## config.mk

```make
export PLATFORM = asap7
export DESIGN_NAME = param_piso_serializer
export DESIGN_NICKNAME = d
export VERILOG_FILES = /design/src/rtl/param_piso_serializer.sv
export SDC_FILE = /design/constraint.sdc
export NUM_CORES = 1
export LEC_CHECK = 0
export BUFFER_PORTS_ARGS = -buffer_cell BUFx2_ASAP7_75t_R
export CAP_MARGIN = 25
export CORE_MARGIN = 1
export CORE_UTILIZATION = 42
export CORNER = WC
export CTS_BUF_LIST = BUFx16f_ASAP7_75t_R
export CTS_CLUSTER_DIAMETER = 30
export CTS_CLUSTER_SIZE = 14
export DETAILED_ROUTE_END_ITERATION = 16
export PLACE_DENSITY_LB_ADDON = 0.2
export SLEW_MARGIN = 20
export SYNTH_ARGS = -nofsm -noshare
export SYNTH_HDL_FRONTEND = slang
export SYNTH_SLANG_ARGS = --single-unit
```

## constraint.sdc

```tcl
# times in ps, capacitances in fF
create_clock -name input_clock1_clk_1 -period 260 [get_ports input_clock1_clk_1]
set_input_delay 26 -clock input_clock1_clk_1 [delete_from_list [all_inputs] [get_ports input_clock1_clk_1]]
set_output_delay 26 -clock input_clock1_clk_1 [all_outputs]
set_load 10 [all_outputs]
```

## src/rtl/param_piso_serializer.sv

```systemverilog
// Parametrised parallel-in/serial-out serializer with valid/ready on both sides.
// Optional even-parity trailer bit enabled by defining SERIALIZE_PARITY_EN.
module param_piso_serializer #(
    parameter int WIDTH     = 4,
    parameter bit MSB_FIRST = 1'b1,
    parameter int CNT_W     = $clog2(WIDTH + 1)
) (
    input  logic             input_clock1_clk_1,
    input  logic             input_push_button1_reset_1,
    input  logic [WIDTH-1:0] input_data,
    input  logic             input_valid,
    output logic             output_ready,
    output logic             output_ser,
    output logic             output_ser_valid,
    input  logic             input_ser_ready,
    output logic             output_ser_last,
    output logic             output_load_shift,
    output logic [CNT_W-1:0] output_bit_cnt
);

    // state | meaning
    // IDLE  | waiting for a word, output_ready high, serial side idle
    // SHIFT | presenting frame bits, advancing on each downstream beat

`ifdef SERIALIZE_PARITY_EN
    localparam int SR_W = WIDTH + 1;
`else
    localparam int SR_W = WIDTH;
`endif
    localparam int               OUT_IDX  = MSB_FIRST ? SR_W - 1 : 0;
    localparam logic [CNT_W-1:0] LAST_CNT = CNT_W'(SR_W - 1);

    typedef enum logic {
        IDLE  = 1'b0,
        SHIFT = 1'b1
    } state_t;

    state_t            state_q, state_d;
    logic [SR_W-1:0]   shreg_q, shreg_d;
    logic [CNT_W-1:0]  cnt_q, cnt_d;
    logic [SR_W-1:0]   load_word;
    logic [SR_W-1:0]   shifted;
    logic              is_last;
    logic              beat;

    // The parity bit sits at the far end of the register so it leaves last.
    always_comb begin
`ifdef SERIALIZE_PARITY_EN
        if (MSB_FIRST) begin
            load_word = {input_data, ^input_data};
        end else begin
            load_word = {^input_data, input_data};
        end
`else
        load_word = input_data;
`endif
    end

    always_comb begin
        if (MSB_FIRST) begin
            shifted = {shreg_q[SR_W-2:0], 1'b0};
        end else begin
            shifted = {1'b0, shreg_q[SR_W-1:1]};
        end
    end

    assign is_last      = (state_q == SHIFT) && (cnt_q == LAST_CNT);
    assign beat         = (state_q == SHIFT) && input_ser_ready;
    assign output_ready = (state_q == IDLE) || (is_last && input_ser_ready);

    always_comb begin
        state_d = state_q;
        shreg_d = shreg_q;
        cnt_d   = cnt_q;
        case (state_q)
            IDLE: begin
                if (input_valid) begin
                    shreg_d = load_word;
                    cnt_d   = '0;
                    state_d = SHIFT;
                end
            end
            SHIFT: begin
                if (beat) begin
                    if (is_last) begin
                        // Reload in the same beat for gapless back-to-back frames.
                        if (input_valid) begin
                            shreg_d = load_word;
                            cnt_d   = '0;
                        end else begin
                            shreg_d = '0;
                            cnt_d   = '0;
                            state_d = IDLE;
                        end
                    end else begin
                        shreg_d = shifted;
                        cnt_d   = cnt_q + CNT_W'(1);
                    end
                end
            end
            default: begin
                state_d = IDLE;
                shreg_d = '0;
                cnt_d   = '0;
            end
        endcase
    end

    always_ff @(posedge input_clock1_clk_1 or posedge input_push_button1_reset_1) begin
        if (input_push_button1_reset_1) begin
            state_q <= IDLE;
            shreg_q <= '0;
            cnt_q   <= '0;
        end else begin
            state_q <= state_d;
            shreg_q <= shreg_d;
            cnt_q   <= cnt_d;
        end
    end

    assign output_ser        = shreg_q[OUT_IDX];
    assign output_ser_valid  = (state_q == SHIFT);
    assign output_load_shift = (state_q == IDLE);
    assign output_ser_last   = is_last;
    assign output_bit_cnt    = cnt_q;

endmodule

```

# Yosys cells after proc, flatten, opt, wreduce, memory -nomap -nowiden
# Index checks and enable logic that the tools add are counted.
[classes]
n_addsub = 1
eq_ne = 3
n_mux = 13
bitwise = 1
reduce_logical = 5
[ops]
columns = ["operator", "count"]
rows = [
  ["$mux 4", 4],
  ["$mux 3", 3],
  ["$pmux 4 s2", 1],
  ["$pmux 3 s2", 1],
  ["$add 3x1->3 const B", 1],
  ["$eq 3x2->1 const B", 1],
  ["$logic_and 1x1->1", 3],
  ["$mux 1", 3],
  ["$ne 2x1->1 const B", 1],
  ["$ne 2x2->1 const B", 1],
  ["$pmux 1 s2", 1],
  ["$reduce_and 2->1", 1],
  ["$logic_or 1x1->1", 1],
  ["$not 1->1", 1],
]
[totals]
ff_bits = 8
inputBits = 8
output_inout_bits = 8
word_cells = 26

# Logic depth before layout (Yosys ltp)
# Gate-level depths: netlist (run 1).
[depth]
word_depth = 5
mapped_depth = 5

==> flow_summary_export.csv, run 1 <==
group,metric,value,unit
sta,worst_pin_slew,104.4,ps
cells_and_area,final_area,12.35,sq um
die,ios,16,
die,dieHeight,6.132,microns
power,pwr-share-seq,17.9,%
worst_setup_path,reg2regPathDepth,5,
worst_setup_path,crit_required,234,ps
outcome,status,"finished, violations left",
sta,setup_viol,15,
power,p_clk_share,26.6,%
drt,vias,593,
drt,wl_m4,17,microns
grt,overflow,0,
logic_synthesis,avgSynthCellArea,0.1353,sq um
sta,hold_slack,5.319,ps
die,core.rowCount,15,
worst_setup_path,crit_arrival,282,ps
drt,ant_nets,0,
drt,remaining_drc_errors,0,
cells_and_area,fin_util,74.30,%
die,start_util,43.16,%
logic_synthesis,yosys_warnings,1,
drt,dr_wl_m3,69,microns
die,die_w,6.132,microns
grt,grt_util_all_layers,5.364,%
sta,rsz0062_at_grt,"true",
power,irDropWorstVdd,6.231,mV
hold_path,hold_class,"input pin to async pin",
power,power_switching,0.1091,mW
cells_and_area,synthToLayoutAreaGrowth,72.16,%
cells_and_area,antenna_cells,0,
power,power.leakage,172.7,nW
sta,max_freq,3245,MHz
cells_and_area,seq_area,3.033,sq um
drt,firstDrtPassIters,2,
clock_tree,cts_sinks,8,
cells_and_area,drive_above_1_share,57.14,%
clock_tree,cts-root-buf,"BUFx16f",
cells_and_area,final_cell_mix,"BUFx2, BUFx6f, DFFASRHQNx1, TIEHIx1, INVx1",
worst_setup_path,timing.rr.start,"output_bit_cnt[1]",
worst_setup_path,ff2ff_setup_slack,-43,ps
worst_setup_path,start_kind,"flop",
drt,wirelength,154,microns
clock_tree,holdBufCountCts,0,
logic_synthesis,synth_cells,53,
grt,grt_pass1_vias,550,
logic_synthesis,yosysUniqueCellTypes,24,
clock_tree,cts_tree,"done",
cells_and_area,final_nets,101,
sta,hold_viol,0,
sta,slew_viol_final,0,
power,power_density,23470,mW/mm^2
worst_setup_path,worst-setup-path-type,"flop to output pin",
logic_synthesis,synth_area,7.173,sq um
drt,routedWlPerCell,1.273,microns
sta,period_share,118.5,%
logic_synthesis,ys_seq_area_share,42.28,%
grt,grt_pass1_wl,236,microns
sta,fin_ws,-48.20,ps
grt,grt_start_max_net_pins,9,
worst_setup_path,cp-endpoint,"output_ser_last",
drt,drt_iter0_drc,3,
outcome,violations,"negative setup slack",
clock_tree,cts.clk_slew.worst_paths,11,ps
drt,avgViaCountPerCell,4.901,
sta,finClkSkew,1.122,ps
clock_tree,clockBufferDepth,2,
worst_setup_path,cp-startpoint,"output_ser_valid",
power,p_comb_share,55.6,%
power,swShare,37.63,%
clock_tree,cts_max_level,1,
worst_setup_path,reg2reg_to,"shreg_q[0]",
power,p_int,0.1806,mW
placement,portBuffers,15,
worst_setup_path,cp_max_fo,5,
placement,place.gp.congestion,0.4897,
clock_tree,clkLatencyLatePin,48,ps
power,total_power,0.2898,mW
cells_and_area,num-fill-cells,73,
die,dieArea,37.60,sq um
clock_tree,cts_buffers,3,
sta,min_period,308.2,ps
cells_and_area,mostFrequentLayoutCell,"BUFx2",
logic_synthesis,synth-seq-cells,8,
placement,hpwl,112.1,microns
sta,slew_headroom,67.39,%
placement,dpl-instance-area,9.958,sq um
worst_setup_path,end_kind,"output pin",
die,coreArea,16.62,sq um
drt,routedLengthm2,61,microns
cells_and_area,multiInputGateArea,3.281,sq um
job,maxCapViolCount,0,
## per-layer routing
metal / global-route usage [%] / vias to the layer above / share of wire [%]
M4: 2.955 / 13 / 11
M3: 9.442 / 37 / 45
M7: 0 / - / 0
M6: 0 / 0 / 0
M2: 11.78 / 302 / 40
M5: 2.549 / 0 / 3.9
M1: - / 241 / -
## cell usage after synthesis
cell type / number / area [sq um]
BUFx6f: 1 / 0.1458
XNOR2x2: 1 / 0.1604
AO32x1: 1 / 0.1166
INVx4: 1 / 0.08748
OA21x2: 3 / 0.3062
BUFx3: 2 / 0.1750
AND2x4: 1 / 0.1458
OR3x1: 1 / 0.08748
NOR2x1: 1 / 0.08748
OR2x2: 1 / 0.08748
TIEHIx1: 1 / 0.04374
OA211x2: 1 / 0.1166
BUFx2: 1 / 0.07290
AOI22x1: 3 / 0.4374
NAND2x1: 3 / 0.2624
INVx1: 8 / 0.3499
OR4x1: 1 / 0.1021
AO21x1: 3 / 0.2624
DFFASRHQNx1: 8 / 3.033
AO21x2: 3 / 0.3062
AND2x2: 2 / 0.1750
AOI21x1: 1 / 0.1166
AND3x1: 4 / 0.3499
NAND2x2: 1 / 0.1458
## metrics by stage
| step | TNS, ps | setup slack, ps | std cells |
|---|---|---|---|
| 2_1_floorplan | -929.2 | -116.2 | 60 |
| 3_3_place_gp | -184.8 | -28.01 | 111 |
| 3_5_place_dp | -200.2 | -33.22 | 111 |
| 4_1_cts | -433.6 | -45.82 | 119 |
| 5_1_grt | -550.9 | -53.91 | 121 |
| 6_report | -480.0 | -48.20 | 121 |
## logic make-up (layout without fill, tap and decap cells)
family | count (synthesis) | after routing | share of synthesized area, %
XOR/XNOR | 1 | 1 | 2.236
AO/OA/AOI/OAI | 15 | 15 | 23.17
AND/OR/NAND/NOR | 15 | 15 | 20.12
buffers and inverters | 13 | 44 | 11.59
other | 1 | 8 | 0.6098
flip-flops | 8 | 8 | 42.28
## what timing repair did
action	in CTS	in global routing
endpoints found under the setup margin	13	15
resized for setup	26	8
setup buffers	5	3
pin swaps	2	3
## sequential cells by signal, indices dropped and copies added, names as in the netlist
register	cells
shreg_q	4
output_ser_valid	1
output_bit_cnt	3
## worst max-delay path: stages (launching register included)
cell         delay, ps
DFFASRHQNx1        101
BUFx6f              42
INVx6               13
AND3x2              41
BUFx6f              35
## power groups by stage
stage / Sequential, mW / Clock, mW / Combinational [mW]
final: 0.0518 / 0.0770 / 0.161
after global routing: 0.0523 / 0.0780 / 0.166
after CTS: 0.0518 / 0.0769 / 0.153
after detailed placement: 0.0523 / 0 / 0.128
after global placement: 0.0524 / 0 / 0.128
after floorplan: 0.0570 / 0 / 0.101
## worst min-delay path by stage
| stage | start | end | slack, ps | cells past startpoint |
|---|---|---|---|---|
| floorplan | input_push_button1_reset_1 | output_bit_cnt[0] | 24 | 1 |
| CTS | input_push_button1_reset_1 | output_ser_valid | 6 | 2 |
| global placement | input_push_button1_reset_1 | output_ser_valid | 58 | 2 |
| detailed placement | input_push_button1_reset_1 | output_ser_valid | 57 | 2 |
| finish | input_push_button1_reset_1 | output_ser_valid | 5 | 2 |
| global route | input_push_button1_reset_1 | output_ser_valid | 7 | 2 |
## cell type report
cell class                 instances  share of cell area (%)
tap                               30                   7.084
sequential                         8                   24.56
tie                                8                   2.834
clock buffer                       3                   7.792
inverter                           9                   4.132
multi-input combinational         31                   26.56
timing repair buffer              32                   27.04
Note: power is estimated with default switching activity, not from simulation.
==> inputs of run 2 (changes only) <==
--- a/config.mk
+++ b/config.mk
@@ -14,7 +14,7 @@
 export CTS_CLUSTER_DIAMETER = 30
 export CTS_CLUSTER_SIZE = 14
 export DETAILED_ROUTE_END_ITERATION = 16
-export PLACE_DENSITY_LB_ADDON = 0.2
+export PLACE_DENSITY = 0.73
 export SLEW_MARGIN = 20
 export SYNTH_ARGS = -nofsm -noshare
 export SYNTH_HDL_FRONTEND = slang
==> constraint.sdc (replaced) <==
# times in ps, capacitances in fF
create_clock -name input_clock1_clk_1 -period 330 [get_ports input_clock1_clk_1]
set_input_delay 33 -clock input_clock1_clk_1 [delete_from_list [all_inputs] [get_ports input_clock1_clk_1]]
set_output_delay 33 -clock input_clock1_clk_1 [all_outputs]
set_load 10 [all_outputs]
==> run 2 against run 1 <==
Net effect: the run now ends clean; combinational power decreased by 35%; register-to-register slack improved by 72 ps; routed wire length fell by 14%; critical path depth unchanged; critical path type unchanged; setup slack improved by 58 ps; final cell count down 8.3%; die area unchanged; sequential share of layout area is 3.6 points higher; worst hold slack better by 9.4 ps.
==> flow_summary_export.csv, run 2 (synthesis gave the netlist of run 1 again) <==
group,metric,value,unit
outcome,status,"finished, final reports clean",
grt,grt_pass1_vias,529,
worst_setup_path,timing.rr.start,"output_bit_cnt[0]",
drt,routedLengthm2,53,microns
hold_path,hold_class,"input pin to async pin",
power,total_power,0.2056,mW
sta,hold_viol,0,
cells_and_area,largest_reg_flops,4,
drt,routedWlPerCell,1.198,microns
sta,rsz0062_at_grt,"false",
job,maxCapViolCount,0,
power,power.leakage,123.1,nW
sta,period_share,97.03,%
worst_setup_path,end_kind,"output pin",
power,irDropWorstVdd,4.970,mV
power,power_density,19110,mW/mm^2
worst_setup_path,cp_max_fo,7,
drt,ant_nets,0,
cells_and_area,antenna_cells,0,
drt,dr_wl_m3,54,microns
clock_tree,clkLatencyLatePin,48,ps
clock_tree,clockBufferDepth,2,
die,coreArea,16.62,sq um
sta,worst_pin_slew,112.3,ps
placement,hpwl,105.1,microns
drt,firstDrtPassIters,2,
placement,place.gp.congestion,0.4929,
die,core.rowCount,15,
worst_setup_path,worst-setup-path-type,"flop to output pin",
cells_and_area,drive_above_1_share,51.85,%
cells_and_area,final_area,10.76,sq um
sta,slew_headroom,64.90,%
drt,drt_iter0_drc,11,
cells_and_area,final_nets,91,
placement,dpl-instance-area,9.419,sq um
worst_setup_path,reg2regPathDepth,5,
grt,grt_start_max_net_pins,9,
clock_tree,cts_tree,"done",
cells_and_area,largest-register,"shreg_q",
clock_tree,cts_max_level,1,
sta,max_freq,3123,MHz
worst_setup_path,crit_arrival,287,ps
clock_tree,cts-root-buf,"BUFx16f",
drt,vias,538,
worst_setup_path,crit_required,297,ps
grt,grt_pass1_wl,217,microns
sta,finClkSkew,1.147,ps
die,start_util,43.16,%
die,ios,16,
cells_and_area,num-fill-cells,92,
drt,wirelength,133,microns
sta,min_period,320.2,ps
worst_setup_path,ff2ff_setup_slack,29,ps
grt,overflow,0,
grt,grt_util_all_layers,5.174,%
clock_tree,cts_buffers,3,
drt,remaining_drc_errors,0,
sta,slew_viol_final,0,
cells_and_area,mostFrequentLayoutCell,"BUFx2",
clock_tree,cts.clk_slew.worst_paths,11,ps
worst_setup_path,reg2reg_to,"shreg_q[0]",
clock_tree,cts_sinks,8,
drt,wl_m4,18,microns
cells_and_area,final_cell_mix,"BUFx2, DFFASRHQNx1, TIEHIx1",
die,die_w,6.132,microns
die,dieHeight,6.132,microns
die,dieArea,37.60,sq um
drt,avgViaCountPerCell,4.847,
placement,portBuffers,15,
sta,setup_viol,0,
worst_setup_path,start_kind,"flop",
clock_tree,holdBufCountCts,0,
cells_and_area,synthToLayoutAreaGrowth,50.01,%
-- run 2: worst max-delay path by stage --
stage / start / end / slack, ps / cells after the start
final: output_ser_valid / output_ser_last / 10 / 4
after floorplan: output_ser_valid / shreg_q[3] / -46 / 5
after global placement: output_bit_cnt[0] / output_ready / 31 / 4
after detailed placement: output_ser_valid / shreg_q[0] / 28 / 5
after CTS: output_ser_valid / output_ser_last / 2 / 4
after global routing: output_ser_valid / output_ser_last / 2 / 4
-- run 2: layout make-up --
class	count	area (sq um)	area share, %
tap	30	0.8748	8.130
inverter	9	0.4957	4.607
clock buffer	3	0.9623	8.943
tie	8	0.3499	3.252
timing repair buffer	22	1.764	16.40
multi-input combinational	31	3.281	30.49
sequential	8	3.033	28.18
-- run 2: critical path, cell delays in order (launching register included) --
cell and delay, ps:
DFFASRHQNx1 96, BUFx3 47, INVx6 16, AND3x2 43, BUFx6f 35
-- run 2: layer usage --
layer  track usage, %  up-vias  part of all wire (%)
M1                  -      221                     -
M2              11.09      276                    40
M3              7.644       31                    41
M4              4.137       10                    14
M5              3.398        0                   5.3
M6                  0        0                     0
M7                  0        -                     0
-- run 2: timing repair --
action,4_1_cts,5_1_grt
resized for setup,5,2
setup buffers,2,1
endpoints found under the setup margin,2,2
pin swaps,1,2
-- run 2: per-stage QoR --
stage          TNS [ps]  cells  hold WS (ps)  worst slack [ps]  utilization [%]
2_1_floorplan    -263.0     60         31.02            -46.24                -
3_3_place_gp          0    105         65.91             31.39            56.67
3_5_place_dp          0    105         66.69             28.46            56.67
4_1_cts               0    110         15.15             1.768            63.95
5_1_grt               0    111         16.37             1.676            64.74
6_report              0    111         14.75             9.788            64.74
-- run 2: where the power goes --
group	internal [mW]	switching (mW)	total (mW)
combinational	0.0414	0.0629	0.104
sequential	0.0343	0.00613	0.0405
clock	0.0489	0.0118	0.0607
total	0.125	0.0808	0.206
==> inputs of run 3 (changes only) <==
--- a/config.mk
+++ b/config.mk
@@ -10,7 +10,6 @@
 export CORE_MARGIN = 1
 export CORE_UTILIZATION = 42
 export CORNER = WC
-export CTS_BUF_LIST = BUFx16f_ASAP7_75t_R
 export CTS_CLUSTER_DIAMETER = 30
 export CTS_CLUSTER_SIZE = 14
 export DETAILED_ROUTE_END_ITERATION = 16
==> run 3 against run 2 <==
Net effect: the run now ends with negative setup slack unresolved; via count is 6.9% higher; die area stayed put; combinational power grew 7%; sequential share of layout area is 0.79 points higher; worst hold slack worse by 2.3 ps; routed wire length rose by 3.8%.
==> flow_summary_export.csv, run 3 (synthesis gave the netlist of run 1 again) <==
group,metric,value,unit
outcome,status,"finished, violations left",
outcome,violations,"negative setup slack",
worst_setup_path,critPathMaxStageDelay,101,ps
drt,firstDrtPassIters,2,
worst_setup_path,slowest_stage,"DFFASRHQNx1",
clock_tree,cts.clk_slew.worst_paths,25,ps
clock_tree,clkLatencyLatePin,56,ps
sta,setup_viol,1,
sta,slew_headroom,65.03,%
cells_and_area,antenna_cells,0,
cells_and_area,fin_util,62.98,%
die,start_util,43.16,%
clock_tree,cts_max_level,1,
hold_path,hold_path_depth,3,
worst_setup_path,crit_arrival,299,ps
clock_tree,cts-root-buf,"BUFx2",
worst_setup_path,crit_required,297,ps
grt,grt_util_all_layers,4.988,%
power,power_density,15900,mW/mm^2
sta,period_share,100.6,%
worst_setup_path,start_kind,"flop",
sta,tns,-2.060,ps
worst_setup_path,ff2ff_setup_slack,2,ps
die,core.rowCount,15,
worst_setup_path,reg2reg_to,"shreg_q[1]",
drt,routedWlPerCell,1.190,microns
power,total_power,0.1664,mW
placement,hpwl,105.1,microns
power,pwr-share-seq,24.2,%
cells_and_area,final_nets,96,
cells_and_area,largest_reg_flops,4,
cells_and_area,seq_area,3.033,sq um
drt,avgViaCountPerCell,4.957,
hold_path,hold-path-endpoint,"shreg_q[3]",
drt,ant_nets,0,
grt,grt_pass1_vias,552,
worst_setup_path,crit_family,"flip-flops",
placement,dp_cells,105,
sta,hold_viol,0,
cells_and_area,largest-register,"shreg_q",
die,dieArea,37.60,sq um
placement,place.gp.congestion,0.4929,
worst_setup_path,critical_path_buf_inv_count,3,
cells_and_area,final_cell_mix,"BUFx2, DFFASRHQNx1, TIEHIx1",
placement,portBuffers,15,
hold_path,hold_class,"input pin to flop",
drt,drt_iter0_drc,4,
grt,overflow,0,
die,ios,16,
sta,min_period,332.1,ps
clock_tree,clockBufferDepth,2,
die,coreArea,16.62,sq um
power,power.leakage,113.3,nW
drt,remaining_drc_errors,0,
sta,max_freq,3012,MHz
cells_and_area,mostFrequentLayoutCell,"BUFx2",
die,die_w,6.132,microns
job,maxCapViolCount,0,
hold_path,worstHoldStart,"input_data[3]",
cells_and_area,instances_no_fill,116,
grt,grt_pass1_wl,217,microns
sta,finClkSkew,3.625,ps
cells_and_area,num-fill-cells,97,
clock_tree,cts_buffers,3,
worst_setup_path,worst-setup-path-type,"flop to output pin",
sta,fin_ws,-2.060,ps
worst_setup_path,cp_cell_sequence,"BUFx3 > INVx6 > AND3x2 > BUFx6f",
power,power_switching,0.07823,mW
worst_setup_path,end_kind,"output pin",
drt,vias,575,
sta,rsz0062_at_grt,"true",
grt,grt_start_max_net_pins,9,
worst_setup_path,reg2regPathDepth,6,
worst_setup_path,timing.rr.start,"output_ser_valid",
die,dieHeight,6.132,microns
power,swShare,47.00,%
power,p_int,0.08810,mW
power,p_clk_share,9.0,%
power,irDropWorstVdd,3.774,mV
power,p_comb_share,66.8,%
drt,wirelength,138,microns
clock_tree,cts_sinks,8,
worst_setup_path,cp_max_fo,7,
cells_and_area,drive_above_1_share,54.65,%
sta,slew_viol_final,0,
sta,worst_pin_slew,111.9,ps
clock_tree,cts_tree,"done",
cells_and_area,synthToLayoutAreaGrowth,45.94,%
cells_and_area,multiInputGateArea,3.281,sq um
run 3: per-stage QoR:
step,instance area (sq um),worst slack (ps),hold WS (ps)
after floorplan,7.611,-46.24,31.02
after global placement,9.419,31.39,65.91
after detailed placement,9.419,28.46,66.69
after CTS,10.18,-1.732,11.93
after global routing,10.47,-10.60,10.53
final,10.47,-2.060,12.42
run 3: cell type report:
| class | instances | area share (%) |
|---|---|---|
| repair buffers | 27 | 21.17 |
| multi-input cells | 31 | 31.34 |
| flip-flops and latches | 8 | 28.97 |
| inverters | 9 | 4.735 |
| clock buffers | 3 | 2.089 |
| tie cells | 8 | 3.343 |
| well taps | 30 | 8.357 |
run 3: how the worst max path moves through the flow:
stage	startpoint	end	slack, ps	cells after the start
after detailed placement	output_ser_valid	shreg_q[0]	28	5
after floorplan	output_ser_valid	shreg_q[3]	-46	5
after CTS	output_ser_valid	output_ser_last	-2	4
after global placement	output_bit_cnt[0]	output_ready	31	4
final	output_ser_valid	output_ser_last	-2	4
after global routing	output_ser_valid	output_ser_last	-11	4
run 3: routing by layer:
| layer | up-vias | global-route usage [%] | wire, microns |
|---|---|---|---|
| M1 | 231 | - | - |
| M2 | 296 | 10.75 | 51 |
| M3 | 38 | 7.914 | 59 |
| M4 | 10 | 3.073 | 19 |
| M5 | 0 | 3.398 | 7 |
| M6 | 0 | 0 | 0 |
| M7 | - | 0 | 0 |
run 3: power groups by stage:
stage          clock network (mW)  registers, mW  logic (mW)
4_1_cts                    0.0150         0.0403       0.107
3_5_place_dp                    0         0.0410      0.0963
6_report                   0.0149         0.0403       0.111
3_3_place_gp                    0         0.0407      0.0964
2_1_floorplan                   0         0.0449      0.0798
5_1_grt                    0.0160         0.0408       0.115
run 3: worst min-delay path, delay by kind of cell:
family          cells  cell delay (ps)
compound gates      1               15
buf+inv             1               24
simple gates        1               18
run 3: repair_timing:
item	4_1_cts	5_1_grt
endpoints found under the hold margin	2	0
setup buffers	4	3
setup endpoints to repair	2	3
hold buffers	1	0
pin swaps	2	1
resized for setup	8	3
